## src/rtl/combat_resolver.sv

```systemverilog
// Two-player melee resolver: registered sprite overlap, tick-paced attack
// state machines, reach-checked hits with saturating health and match outcome.
module combat_resolver #(
  parameter int TICK_DIV   = 2500000,
  parameter int SPRITE_W   = 20,
  parameter int SPRITE_H   = 20,
  parameter int REACH      = 8,
  parameter int DAMAGE     = 10,
  parameter int HEALTH_MAX = 100,
  parameter int STARTUP    = 2,
  parameter int ACTIVE     = 3,
  parameter int RECOVERY   = 4
) (
  input  logic       clk,
  input  logic       reset,
  input  logic [6:0] p1_x,
  input  logic [6:0] p1_y,
  input  logic [6:0] p2_x,
  input  logic [6:0] p2_y,
  input  logic       p1_attack,
  input  logic       p2_attack,
  output logic       p1_colliding,
  output logic       p2_colliding,
  output logic [1:0] p1_phase,
  output logic [1:0] p2_phase,
  output logic [6:0] p1_health,
  output logic [6:0] p2_health,
  output logic       p1_hit,
  output logic       p2_hit,
  output logic       game_over,
  output logic [1:0] winner
);

  typedef enum logic [1:0] {
    PH_IDLE     = 2'd0,
    PH_STARTUP  = 2'd1,
    PH_ACTIVE   = 2'd2,
    PH_RECOVERY = 2'd3
  } phase_t;

  localparam int            CW            = (TICK_DIV > 1) ? $clog2(TICK_DIV) : 1;
  localparam logic [CW-1:0] TICK_LAST     = CW'(TICK_DIV - 1);
  localparam logic [7:0]    BODY_W        = 8'(SPRITE_W);
  localparam logic [7:0]    BODY_H        = 8'(SPRITE_H);
  localparam logic [7:0]    HIT_W         = 8'(SPRITE_W + REACH);
  localparam logic [6:0]    HP_MAX        = 7'(HEALTH_MAX);
  localparam logic [6:0]    HP_DMG        = 7'(DAMAGE);
  localparam logic [7:0]    STARTUP_LAST  = 8'(STARTUP - 1);
  localparam logic [7:0]    ACTIVE_LAST   = 8'(ACTIVE - 1);
  localparam logic [7:0]    RECOVERY_LAST = 8'(RECOVERY - 1);

  logic [CW-1:0] tick_cnt_q;
  logic          tick;
  logic [7:0]    dx;
  logic [7:0]    dy;
  logic          collide_q;
  logic          game_over_q;
  logic [1:0]    winner_q;
  logic [1:0]    atk;
  logic [1:0]    hit_w;
  logic [1:0]    hit_pulse;
  logic [3:0]    phase_w;
  logic [13:0]   health_w;

  assign tick = (tick_cnt_q == TICK_LAST);

  always_ff @(posedge clk or negedge reset) begin
    if (!reset)    tick_cnt_q <= '0;
    else if (tick) tick_cnt_q <= '0;
    else           tick_cnt_q <= tick_cnt_q + CW'(1);
  end

  // Larger minus smaller so the distance never wraps.
  assign dx = (p1_x >= p2_x) ? {1'b0, p1_x - p2_x} : {1'b0, p2_x - p1_x};
  assign dy = (p1_y >= p2_y) ? {1'b0, p1_y - p2_y} : {1'b0, p2_y - p1_y};

  always_ff @(posedge clk or negedge reset) begin
    if (!reset) begin
      collide_q   <= 1'b0;
      game_over_q <= 1'b0;
      winner_q    <= 2'b00;
    end else begin
      collide_q   <= (dx < BODY_W) && (dy < BODY_H);
      game_over_q <= game_over_q | (health_w[6:0] == 7'd0) | (health_w[13:7] == 7'd0);
      winner_q    <= {health_w[6:0] == 7'd0, health_w[13:7] == 7'd0};
    end
  end

  assign atk = {p2_attack, p1_attack};

  // Index gi is the attacker; its opponent (1-gi) takes the damage.
  for (genvar gi = 0; gi < 2; gi++) begin : g_player
    phase_t     state_q, state_d;
    logic [7:0] cnt_q, cnt_d;
    logic       samp_q;
    logic       done_q, done_d;
    logic       press;
    logic [6:0] health_q;
    logic       hit_q;

    assign press     = tick && atk[gi] && !samp_q;
    assign hit_w[gi] = tick && !game_over_q && (state_q == PH_ACTIVE) && !done_q
                       && (dx <= HIT_W) && (dy < BODY_H);

    always_comb begin
      state_d = state_q;
      cnt_d   = cnt_q;
      done_d  = done_q | hit_w[gi];
      if (game_over_q) begin
        state_d = PH_IDLE;
        cnt_d   = '0;
      end else if (tick) begin
        case (state_q)
          PH_IDLE: if (press) begin
            state_d = PH_STARTUP;
            cnt_d   = '0;
            done_d  = 1'b0;
          end
          PH_STARTUP: if (cnt_q == STARTUP_LAST) begin
            state_d = PH_ACTIVE;
            cnt_d   = '0;
          end else cnt_d = cnt_q + 8'd1;
          PH_ACTIVE: if (cnt_q == ACTIVE_LAST) begin
            state_d = PH_RECOVERY;
            cnt_d   = '0;
          end else cnt_d = cnt_q + 8'd1;
          PH_RECOVERY: if (cnt_q == RECOVERY_LAST) begin
            state_d = PH_IDLE;
            cnt_d   = '0;
          end else cnt_d = cnt_q + 8'd1;
          default: state_d = PH_IDLE;
        endcase
      end
    end

    always_ff @(posedge clk or negedge reset) begin
      if (!reset) begin
        state_q  <= PH_IDLE;
        cnt_q    <= '0;
        samp_q   <= 1'b0;
        done_q   <= 1'b0;
        health_q <= HP_MAX;
        hit_q    <= 1'b0;
      end else begin
        state_q <= state_d;
        cnt_q   <= cnt_d;
        done_q  <= done_d;
        if (tick) samp_q <= atk[gi];
        if (hit_w[1-gi]) health_q <= (health_q < HP_DMG) ? 7'd0 : health_q - HP_DMG;
        hit_q <= hit_w[1-gi];
      end
    end

    assign phase_w[gi*2 +: 2]  = state_q;
    assign health_w[gi*7 +: 7] = health_q;
    assign hit_pulse[gi]       = hit_q;
  end

  assign p1_colliding = collide_q;
  assign p2_colliding = collide_q;
  assign p1_phase     = phase_w[1:0];
  assign p2_phase     = phase_w[3:2];
  assign p1_health    = health_w[6:0];
  assign p2_health    = health_w[13:7];
  assign p1_hit       = hit_pulse[0];
  assign p2_hit       = hit_pulse[1];
  assign game_over    = game_over_q;
  assign winner       = winner_q;

endmodule

```

## config.mk

```make
export PLATFORM = ihp-sg13g2
export DESIGN_NAME = combat_resolver
export DESIGN_NICKNAME = d
export VERILOG_FILES = /design/src/rtl/combat_resolver.sv
export SDC_FILE = /design/constraint.sdc
export NUM_CORES = 1
export LEC_CHECK = 0
export BUFFER_PORTS_ARGS = -buffer_cell sg13g2_buf_4
export CAP_MARGIN = 20
export CORE_MARGIN = 20
export CORE_UTILIZATION = 45
export CTS_CLUSTER_SIZE = 8
export DETAILED_ROUTE_END_ITERATION = 8
export HOLD_SLACK_MARGIN = 0.1
export PLACE_DENSITY = 0.69
export SYNTH_ARGS = -nofsm -noshare
export SYNTH_HDL_FRONTEND = slang
export SYNTH_SLANG_ARGS = --single-unit
export TNS_END_PERCENT = 50
```

## constraint.sdc

```tcl
create_clock -name clk -period 6 [get_ports clk]
set_input_delay 0.3 -clock clk [delete_from_list [all_inputs] [get_ports clk]]
set_output_delay 0.3 -clock clk [all_outputs]
set_load 0.01 [all_outputs]
```

==> impl_results.md, run 1 <==
- Pins over their fanout limit: 1
- Die area: 30610 um2
- Worst hold path type: in2async
- Final core utilization: 53.35%
- Share of cells above drive strength 1: between 10% and 20%
- Clock Latency Late Sink: around 0.33 ns
- #FFs+latches synth: between 60 and 70
- Headroom to the max-slew limit: 75.04%
- Setup Buffers After CTS: 0
- Setup TNS: 0 ns
- Clock Skew: roughly 0.006 ns
- Post-synthesis sequential area ratio: 38.25%
- CP Max Fanout: 8
- Fin nets: between 600 and 700
- 1st-iter DRT viols: 243
- Max Root-Sink Buffers: 2
- Fill count: 1006
- Largest net degree at the start of global routing: 17
- CTS Buf Count: 17
- I/O Pins: between 50 and 60
- FF-to-FF path depth: 8
- Gp weighted congestion: around 0.49
- Post_cts resized: 0
- GR Overflow Total: 0
- Setup CP Type: reg2reg
- Slew Limit Fails: 0
- Synth Flop Type: dfrbpq_1
- Die Ht: 175.0 um
- Die W: about 170 um
- Synth Cell Area: about 8200 um2
- Core ar.: about 17000 um2
- Register area: roughly 3100 um2
- Syn-to-layout area delta: 12.42%
- Vias per cell: approximately 6.4
- Failing checks: max-fanout violations
- Starting Density: a little under half
- Residual DRC: 0
- Std cell rows: 34
- R2R Setup Slk: about 3.7 ns
- Crit start category: flop
- Tap cells: 0
- Worst Path Required: about 6.2 ns
- First-pass GRT wire length: roughly 26 mm
- Status: complete, but fails checks
- Slew @ Worst Pin: between 0.6 and 0.7 ns
- Total GRT Usage: ~7%
- Max Cap Viol: 0
- Post-DP HPWL: ~12 mm
- R2R Path End: g_player[1].cnt_q[7]
- Area of the multi-input gates: between 4000 and 5000 um2
- H-tree Lvls: 4
- Post-DRT Antenna Nets: 0
- Max VDD drop: about 1.3 mV
- Antenna Cells: 0
- Yosys warns: 1
- R2R Path Start: tick_cnt_q[0]
- Clock root buffer: buf_4
- Crit path DAT: 2.48 ns
- Total clock sinks: 64
- WL final: 15.25 mm
- P_leak: ~550 nW
- RSZ-0062 raised after global routing: false
- Synthesized area per cell: 13.85 um2
- Cell count after synthesis: just under 600
- Fmax: 437.3 MHz
- Wire per inst: about 23 um
- Clock tree from TritonCTS: built
- Initial antenna violation count: 0
- Drt first pass iters: 4
- Final setup fails: 0
- Hold_buf cts: 0
- Worst-path clk slew: approximately 0.030 ns
- Vias in the first global route: around 4300
- Synth cell types: 39
- Crit. End Element: flop
- Pwr Density: approximately 110 nW/um2
- IO buf count: 54
- Final Hold Violating Endpoints: 0
- Tcrit/Tclk final: a little under two fifths
- Min Tclk post-route: about 2.3 ns
- Via Count: 4185
==> layer usage <==
layer	track usage (%)	wire, um	vias up
Metal4	0	337	2
Metal5	0	16	-
Metal2	17.69	8224	1868
Metal1	-	-	2229
Metal3	11.14	6667	86
==> worst max path at each step <==
| stage | startpoint | to | slack, ns | cells past startpoint |
|---|---|---|---|---|
| floorplan | p1_x[4] | p1_health[5] | 3.89 | 13 |
| global placement | p1_x[4] | p1_health[5] | 3.55 | 12 |
| detailed placement | p1_x[4] | p1_health[5] | 3.49 | 12 |
| CTS | tick_cnt_q[0] | g_player[1].cnt_q[7] | 3.71 | 8 |
| global route | tick_cnt_q[16] | g_player[1].cnt_q[7] | 3.47 | 8 |
| finish | tick_cnt_q[0] | g_player[1].cnt_q[7] | 3.71 | 8 |
==> critical path, cell delays in order (launching register included) <==
cell	delay, ns
dfrbpq_1	0.22
and4_1	0.23
nand2_1	0.11
nor4_1	0.54
nor2b_1	0.30
nor2_1	0.19
nor2_1	0.28
nand4_1	0.18
o21ai_1	0.10
==> area by class of cell <==
cell class | count | area share (%)
flip-flops and latches | 64 | 34.02
tie cells | 2 | 0.1575
clock buffers | 17 | 4.253
inverters | 35 | 2.126
repair buffers | 78 | 10.40
multi-input cells | 461 | 49.05
==> placed cells by master (no fill, tap or decap), drive strengths merged <==
master,count
or3,8
nor3,25
mux2,7
and2,17
and3,7
nand3,23
nor2b,24
a21o,16
nand2b,30
or2,3
xor2,13
xnor2,12
o21ai,65
nor4,8
nand3b,7
nand4,14
a21oi,32
dfrbpq,64
buf,95
inv,35
and4,2
nand2,62
a22oi,10
or4,5
tielo,2
a221oi,16
nor2,55
==> through the flow <==
stage | instance area [um2] | hold WS [ns] | cells | worst slack, ns | total power, mW
after floorplan | 8205 | 0.2590 | 593 | 3.885 | 0.6369
after global placement | 8823 | 0.2697 | 640 | 3.547 | 0.6656
after detailed placement | 8823 | 0.2759 | 640 | 3.487 | 0.6671
after CTS | 9215 | 0.1556 | 657 | 3.710 | 0.9841
after global routing | 9215 | 0.1358 | 657 | 3.468 | 1.014
final | 9215 | 0.1673 | 657 | 3.713 | 0.9774
==> registers in the layout, indices dropped and copies added, names as in the netlist <==
| register | cells |
|---|---|
| tick_cnt_q | 22 |
| g_player.cnt_q | 16 |
| p1_health | 6 |
| p2_health | 6 |
| g_player.done_q | 2 |
| g_player.samp_q | 2 |
| p1_phase | 2 |
| p2_phase | 2 |
| winner | 2 |
| game_over | 1 |
| p1_colliding | 1 |
| p1_hit | 1 |
| p2_hit | 1 |
==> power breakdown <==
part           internal (mW)  switching, mW
logic                 0.0403         0.0522
registers              0.570       0.000537
clock network          0.200          0.114
total                  0.810          0.167
==> kinds of logic (layout without fill, tap and decap cells) <==
group	after synthesis	in the layout	share of synthesized area, %
AOI/OAI and AO/OA	139	139	17.39
other	1	2	0.08854
buffers and inverters	66	130	6.530
xor gates and xnor gates	25	25	4.427
DFF	64	64	38.25
muxes	7	7	1.549
and+or+nand+nor	290	290	31.76
==> synthesized netlist by cell type (2+ instances only) <==
master	instances	area (um2)
o21ai_1	65	589.7
dfrbpq_1	64	3135
nand2_1	62	450.0
nor2_1	55	399.2
inv_1	34	185.1
a21oi_1	32	290.3
nand2b_1	29	263.1
nor2b_1	24	217.7
nor3_1	24	217.7
buf_1	23	166.9
nand3_1	23	208.7
and2_1	17	154.2
a221oi_1	16	232.2
a21o_1	15	190.5
nand4_1	14	152.4
xor2_1	13	188.7
xnor2_1	12	174.2
a22oi_1	10	108.5
mux2_1	7	127.0
nand3b_1	7	88.91
nor4_1	7	76.20
or3_1	7	88.91
and3_1	6	76.20
buf_8	4	94.35
or4_1	4	58.06
or2_1	3	27.22
and4_1	2	29.03
buf_2	2	18.14
Note: power is estimated with default switching activity, not from simulation.
==> run 2: changes to the inputs <==
clock period = 2.3 ns   (was 6 ns; I/O delays follow)
==> impl_results.md, run 2 (same netlist as run 1, synthesis figures left out) <==
- Status: complete, but fails checks
- Failing checks: max-fanout violations
- Min Tclk post-route: just over 2 ns
- 1st-iter DRT viols: roughly 210
- Via Count: between 4000 and 5000
- Residual DRC: 0
- WL final: around 15 mm
- Sequential share of power: about 58%
- Most frequent cells in the layout: 65 x o21ai_1, 64 x dfrbpq_1, 62 x nand2_1, 55 x nor2_1, 55 x buf_4
- Worst hold path type: in2reg
- Sw frac: roughly 17%
- Setup CP Type: reg2reg
- Pwr Density: ~270 nW/um2
- Headroom to the max-slew limit: about 85%
- Slowest stage delay, CP: between 0.2 and 0.3 ns
- Post-DP HPWL: ~12 mm
- Net switching power: roughly 0.43 mW
- Tot Pwr: roughly 2.5 mW
- Max Root-Sink Buffers: 2
- Total GRT Usage: between 6 and 7%
- Metal2 Wirelength: about 8.0 mm
- Setup TNS: 0 ns
- Most frequent CP cell: nor2_1
- Final setup fails: 0
- Core ar.: 17270 um2
- P_leak: about 540 nW
- IO buf count: 54
- Max VDD drop: 4.809 mV
- Fill count: approximately 1000
- Slowest-stage cell, CP: nor2_1
- Vias in the first global route: between 4000 and 5000
- CP Max Fanout: 8
- Drt first pass iters: 4
- Comb pwr share: roughly a tenth
- I/O Pins: 57
- Internal Power: 2.117 mW
- Final core utilization: 53.86%
- Crit path DAT: about 2.2 ns
- Tcrit/Tclk final: ~90%
- Pins over their fanout limit: 1
- Die area: a little over 30000 um2
- Worst Path Required: about 2.5 ns
- Max layer used: Metal4
- Gp weighted congestion: between 0.4 and 0.5
- Final Hold Violating Endpoints: 0
- Number of flip-flops in the largest register: 22
- Clock root buffer: buf_4
- Clock tree from TritonCTS: built
- Initial antenna violation count: 0
- Area of the multi-input gates: roughly 4500 um2
- GR Overflow Total: 0
- Syn-to-layout area delta: 13.48%
- Std cell rows: 34
- Placed cell areas: approximately 9000 um2
- Register area: between 3000 and 4000 um2
- Wire per inst: 22.44 um
- Metal3 routed WL: about 6.7 mm
- Largest registers: tick_cnt_q x22, g_player.cnt_q x16
- Die Ht: around 170 um
- Starting Density: a little under half
- Final WS setup: about 0.28 ns
- Fmax: a little under 500 MHz
- Post-DRT Antenna Nets: 0
- Fin nets: around 700
- Max Cap Viol: 0
- Pre-CTS setup slack: roughly 0.075 ns
- Top reg by flops: tick_cnt_q
- Post_cts resized: 0
- Slew Limit Fails: 0
- Clock Latency Late Sink: 0.33 ns
- Crit. End Element: flop
- H-tree Lvls: 4
- Largest net degree at the start of global routing: 17
- Final instance area: ~9300 um2
- RSZ-0062 raised after global routing: false
- Clock Power Share: ~32%
- Tap cells: 0
- Crit path cell chain: and4_1, nand2_1, nor4_1, nor2b_1, nor2_1, nor2_1, nand4_1, o21ai_1
- Antenna Cells: 0
- Die W: approximately 170 um
- Worst-path clk slew: approximately 0.030 ns
- Most common cell after layout, fill and taps aside: o21ai_1
- R2R Setup Slk: 0.28 ns
- Crit start category: flop
- Clock Skew: between 0.006 and 0.007 ns
- First-pass GRT wire length: approximately 25 mm
- Slew @ Worst Pin: 0.3783 ns
- Total clock sinks: 64
- Vias per cell: about 6.4
- Share of cells above drive strength 1: around 12%
- CTS Buf Count: 17
- Metal4 wire len: around 240 um
## run 2: changes by cell type in the layout (fill, tap and decap cells not counted)
cell,change
buf_1,+4
buf_2,+1
dlygate4sd3_1,+3
## run 2: worst paths after layout
path,cells past startpoint,start,endpoint
hold reg to reg,1,tick_cnt_q[3],tick_cnt_q[3]
max in group asynchronous,5,reset,winner[1]
hold / removal,5,p1_x[2],p1_colliding
setup reg to reg,8,tick_cnt_q[0],g_player[1].cnt_q[7]
min in group asynchronous,2,reset,g_player[0].cnt_q[4]
setup / recovery,8,tick_cnt_q[0],g_player[1].cnt_q[7]
## run 2: power groups by stage
stage	Sequential [mW]	Combinational, mW	Clock, mW
after CTS	1.49	0.244	0.835
after detailed placement	1.50	0.239	0
after global placement	1.50	0.236	0
final	1.49	0.246	0.816
after global routing	1.49	0.274	0.881
after floorplan	1.50	0.159	0
## run 2: through the flow
step	instances	hold slack, ns
after global placement	645	0.2705
after CTS	665	0.1920
final	665	0.2109
after floorplan	593	0.2120
after detailed placement	645	0.2749
after global routing	665	0.2288
## run 2: repair_timing
action                    in CTS  in global routing
setup buffers                  0                  0
hold endpoints to repair       5                  0
hold buffers                   3                  0
## run 2: area by class of cell
type	instances	area share [%]
tie cells	2	0.1560
multi-input cells	461	48.59
clock buffers	17	4.213
flip-flops and latches	64	33.70
repair buffers	86	11.23
inverters	35	2.106
## run 2: critical path, delay by kind of cell (launching register included)
family	cells	cell delay [ns]
compound gates	1	0.10
simple gates	7	1.56
flops	1	0.23
## run 2: per-layer routing
layer / global-route usage, % / up-vias
Metal5: 0 / -
Metal4: 0 / 0
Metal3: 10.88 / 56
Metal2: 17.21 / 1943
Metal1: - / 2249
==> run 3: changes to the inputs <==
ABC_AREA = 1   (was not set)
==> impl_results.md, run 3 <==
- R2R Path Start: tick_cnt_q[0]
- 1st-iter DRT viols: 138
- Slowest stage delay, CP: approximately 0.21 ns
- RSZ-0062 raised after global routing: false
- Min Tclk post-route: a little under 2 ns
- WL final: 12.76 mm
- Largest registers: tick_cnt_q x22, g_player.cnt_q x16
- Count leader, synth: nand2_1
- Clock Skew: 0.003504 ns
- Starting Density: 47.41%
- Post-DP HPWL: 10.42 mm
- P_leak: between 400 and 500 nW
- Via Count: ~3700
- GR Overflow Total: 0
- Most used routing layer in global routing: Metal2
- Setup TNS: 0 ns
- Most common cell after layout, fill and taps aside: nand2_1
- Yosys warns: 1
- Clock tree from TritonCTS: built
- Post-DRT Antenna Nets: 0
- Failing checks: max-fanout violations
- #FFs+latches synth: between 60 and 70
- Synth Cell Area: ~7200 um2
- Top cells by area, synth: dfrbpq_1 43%, nand2_1 11%, inv_1 7.0%
- CP Max Fanout: 4
- Post-synth top area cell: dfrbpq_1
- Wire per inst: between 15 and 20 um
- Crit path cell chain: nand3_1, nor2b_2, nand2_2, nor2b_2, nand2_2, inv_2, nand2_2, nor3_2, nand2_2, nor2b_2, nand2_2, nor2_2, nand3_1, nor3_2, nand3_1, nand2_1, nor2_1
- Xor/xnor share of the synthesized area: under 10%
- Largest family of logic cells by synthesized area: simple AND/OR/NAND/NOR gates
- Clock Latency Late Sink: roughly 0.32 ns
- Metal2 Wirelength: about 7 mm
- Final instance area: 8551 um2
- Status: complete, but fails checks
- Crit path DAT: 2.17 ns
- Cell count after synthesis: 560
- I/O Pins: 57
- Max Cap Viol: 0
- Tcrit/Tclk final: between 80% and 90%
- Synth Flop Type: dfrbpq_1
- Total GRT Usage: 6.563%
- Slew @ Worst Pin: ~0.34 ns
- Setup Buffers After CTS: 0
- R2R Path End: tick_cnt_q[21]
- Metal3 routed WL: roughly 5.4 mm
- GRT Metal2 Usage: 16.62%
- Crit. End Element: flop
- Slew Limit Fails: 0
- Antenna Cells: 0
- Post-synthesis sequential area ratio: 43.31%
- Crit start category: flop
- Post_cts resized: 0
- Tap cells: 0
- Die Ht: approximately 170 um
- Top reg by flops: tick_cnt_q
- Fmax: between 500 and 600 MHz
- Std cell rows: 32
- Pins over their fanout limit: 1
- Die area: between 20000 and 30000 um2
- Largest net degree at the start of global routing: 17
- Vias in the first global route: 3806
- Hold Startpoint: p1_x[6]
- Grt Metal4 use: 0%
- FF-to-FF path depth: 17
- Residual DRC: 0
- Worst hold path type: in2reg
- First-pass GRT wire length: between 20 and 25 mm
- Die W: between 150 and 200 um
- Max Root-Sink Buffers: 2
- Initial antenna violation count: 0
- Gp weighted congestion: 0.5064
- CTS Buf Count: 17
- Hold WS: 0.1087 ns
- Worst Path Required: 2.51 ns
- Worst-path clk slew: 0.03 ns
- H-tree Lvls: 4
- Number of flip-flops in the largest register: 22
- Slowest-stage cell, CP: dfrbpq_1
- R2R Setup Slk: about 0.34 ns
- Yosys top cell area share: a little over two fifths
- Complex-gate fraction of the synthesized area: between 10% and 20%
- Vias per cell: 5.688
- IO buf count: 54
- WHS Endpoint: p1_colliding
- Metal4 wire len: about 270 um
- Most frequent cells in the layout: 108 x nand2_1, 93 x inv_1, 64 x dfrbpq_1, 56 x nor2_1, 55 x buf_4
- Final core utilization: a little under three fifths
- Most frequent CP cell: nand2_2
- Pwr Density: 290.6 nW/um2
- Placed cell areas: around 8000 um2
- Share of cells above drive strength 1: between 10% and 20%
- Commonest cells post-synth: 108 x nand2_1, 93 x inv_1, 64 x dfrbpq_1, 56 x nor2_1, 47 x a21oi_1
- Setup CP Type: reg2reg
- Core ar.: between 15000 and 20000 um2
- Cell depth of the worst min-delay path: 5
- Final setup fails: 0
- Global Route Metal3 Usage: approximately a tenth
- Headroom to the max-slew limit: between 80% and 90%
- Drt first pass iters: 4
- Final Hold Violating Endpoints: 0
- Mux contribution to synthesized area: 0.5013%
- Syn-to-layout area delta: 18.12%
- Max VDD drop: 5.671 mV
- Post-synthesis simple-gate area fraction: approximately 34%
- Clock root buffer: buf_4
- Synth cell types: 28
- Total clock sinks: 64
- Fin nets: a little under 700
- Synthesized area per cell: 12.93 um2
==> run 3: cell types whose count changed after synthesis, moves of 7 or more <==
cell	previous run	this run
inv_1	34	93
nand2_1	62	108
o21ai_1	65	29
and2_1	17	0
buf_1	23	6
a221oi_1	16	0
a21oi_1	32	47
nand2b_1	29	16
nor2b_1	24	11
a21o_1	15	3
a22oi_1	10	1
nand2_2	0	7
nand3_1	23	30
==> run 3: stage by stage <==
stage	worst slack, ns	total power, mW	instances
2_1_floorplan	0.5991	1.601	561
3_5_place_dp	0.2722	1.677	622
4_1_cts	0.3425	2.497	644
3_3_place_gp	0.3191	1.672	622
5_1_grt	0.1015	2.565	644
6_report	0.3393	2.485	644
==> run 3: cells by family (layout without fill, tap and decap cells) <==
logic type                count (synthesis)  count (layout)
other                                     1               2
and+or+nand+nor                         289             289
muxes                                     2               2
buffers and inverters                   103             186
xor gates and xnor gates                 21              21
AOI/OAI and AO/OA                        80              80
DFF                                      64              64
==> run 3: how the worst max path moves through the flow <==
stage                     cells past startpoint           from  slack, ns        endpoint
final                                        17  tick_cnt_q[0]       0.34  tick_cnt_q[21]
after global routing                         17  tick_cnt_q[0]       0.10  tick_cnt_q[21]
after floorplan                              17  tick_cnt_q[0]       0.60  tick_cnt_q[21]
after CTS                                    17  tick_cnt_q[0]       0.34  tick_cnt_q[21]
after detailed placement                     19        p1_y[3]       0.27    p1_health[5]
after global placement                       19        p1_y[3]       0.32    p1_health[1]
==> run 3: layout make-up <==
cell class | instances | area [um2]
tie | 2 | 14.52
clock buffer | 17 | 391.9
inverter | 94 | 513.5
timing repair buffer | 75 | 983.4
sequential | 64 | 3135
fill | 847 | 6719
multi-input combinational | 392 | 3513
==> run 3: critical path: cells and delay by family, from the launching register on <==
kind | cells | cell delay, ns
and+or+nand+nor | 16 | 1.60
DFF | 1 | 0.21
buffers and inverters | 1 | 0.04
==> run 3: per-layer routing <==
metal	share of wire [%]	up-vias
Metal5	0	-
Metal4	2.1	0
Metal3	43	62
Metal2	55	1580
Metal1	-	2021
==> run 3: repair_timing <==
action	CTS	global route
endpoints found under the hold margin	7	0
endpoints found under the setup margin	0	0
hold buffers	5	0
==> run 3: where the power goes <==
group / total (mW) / switching, mW / internal (mW)
Combinational: 0.214 / 0.123 / 0.0909
Clock: 0.814 / 0.292 / 0.522
Sequential: 1.46 / 0.00141 / 1.46
Total: 2.49 / 0.416 / 2.07
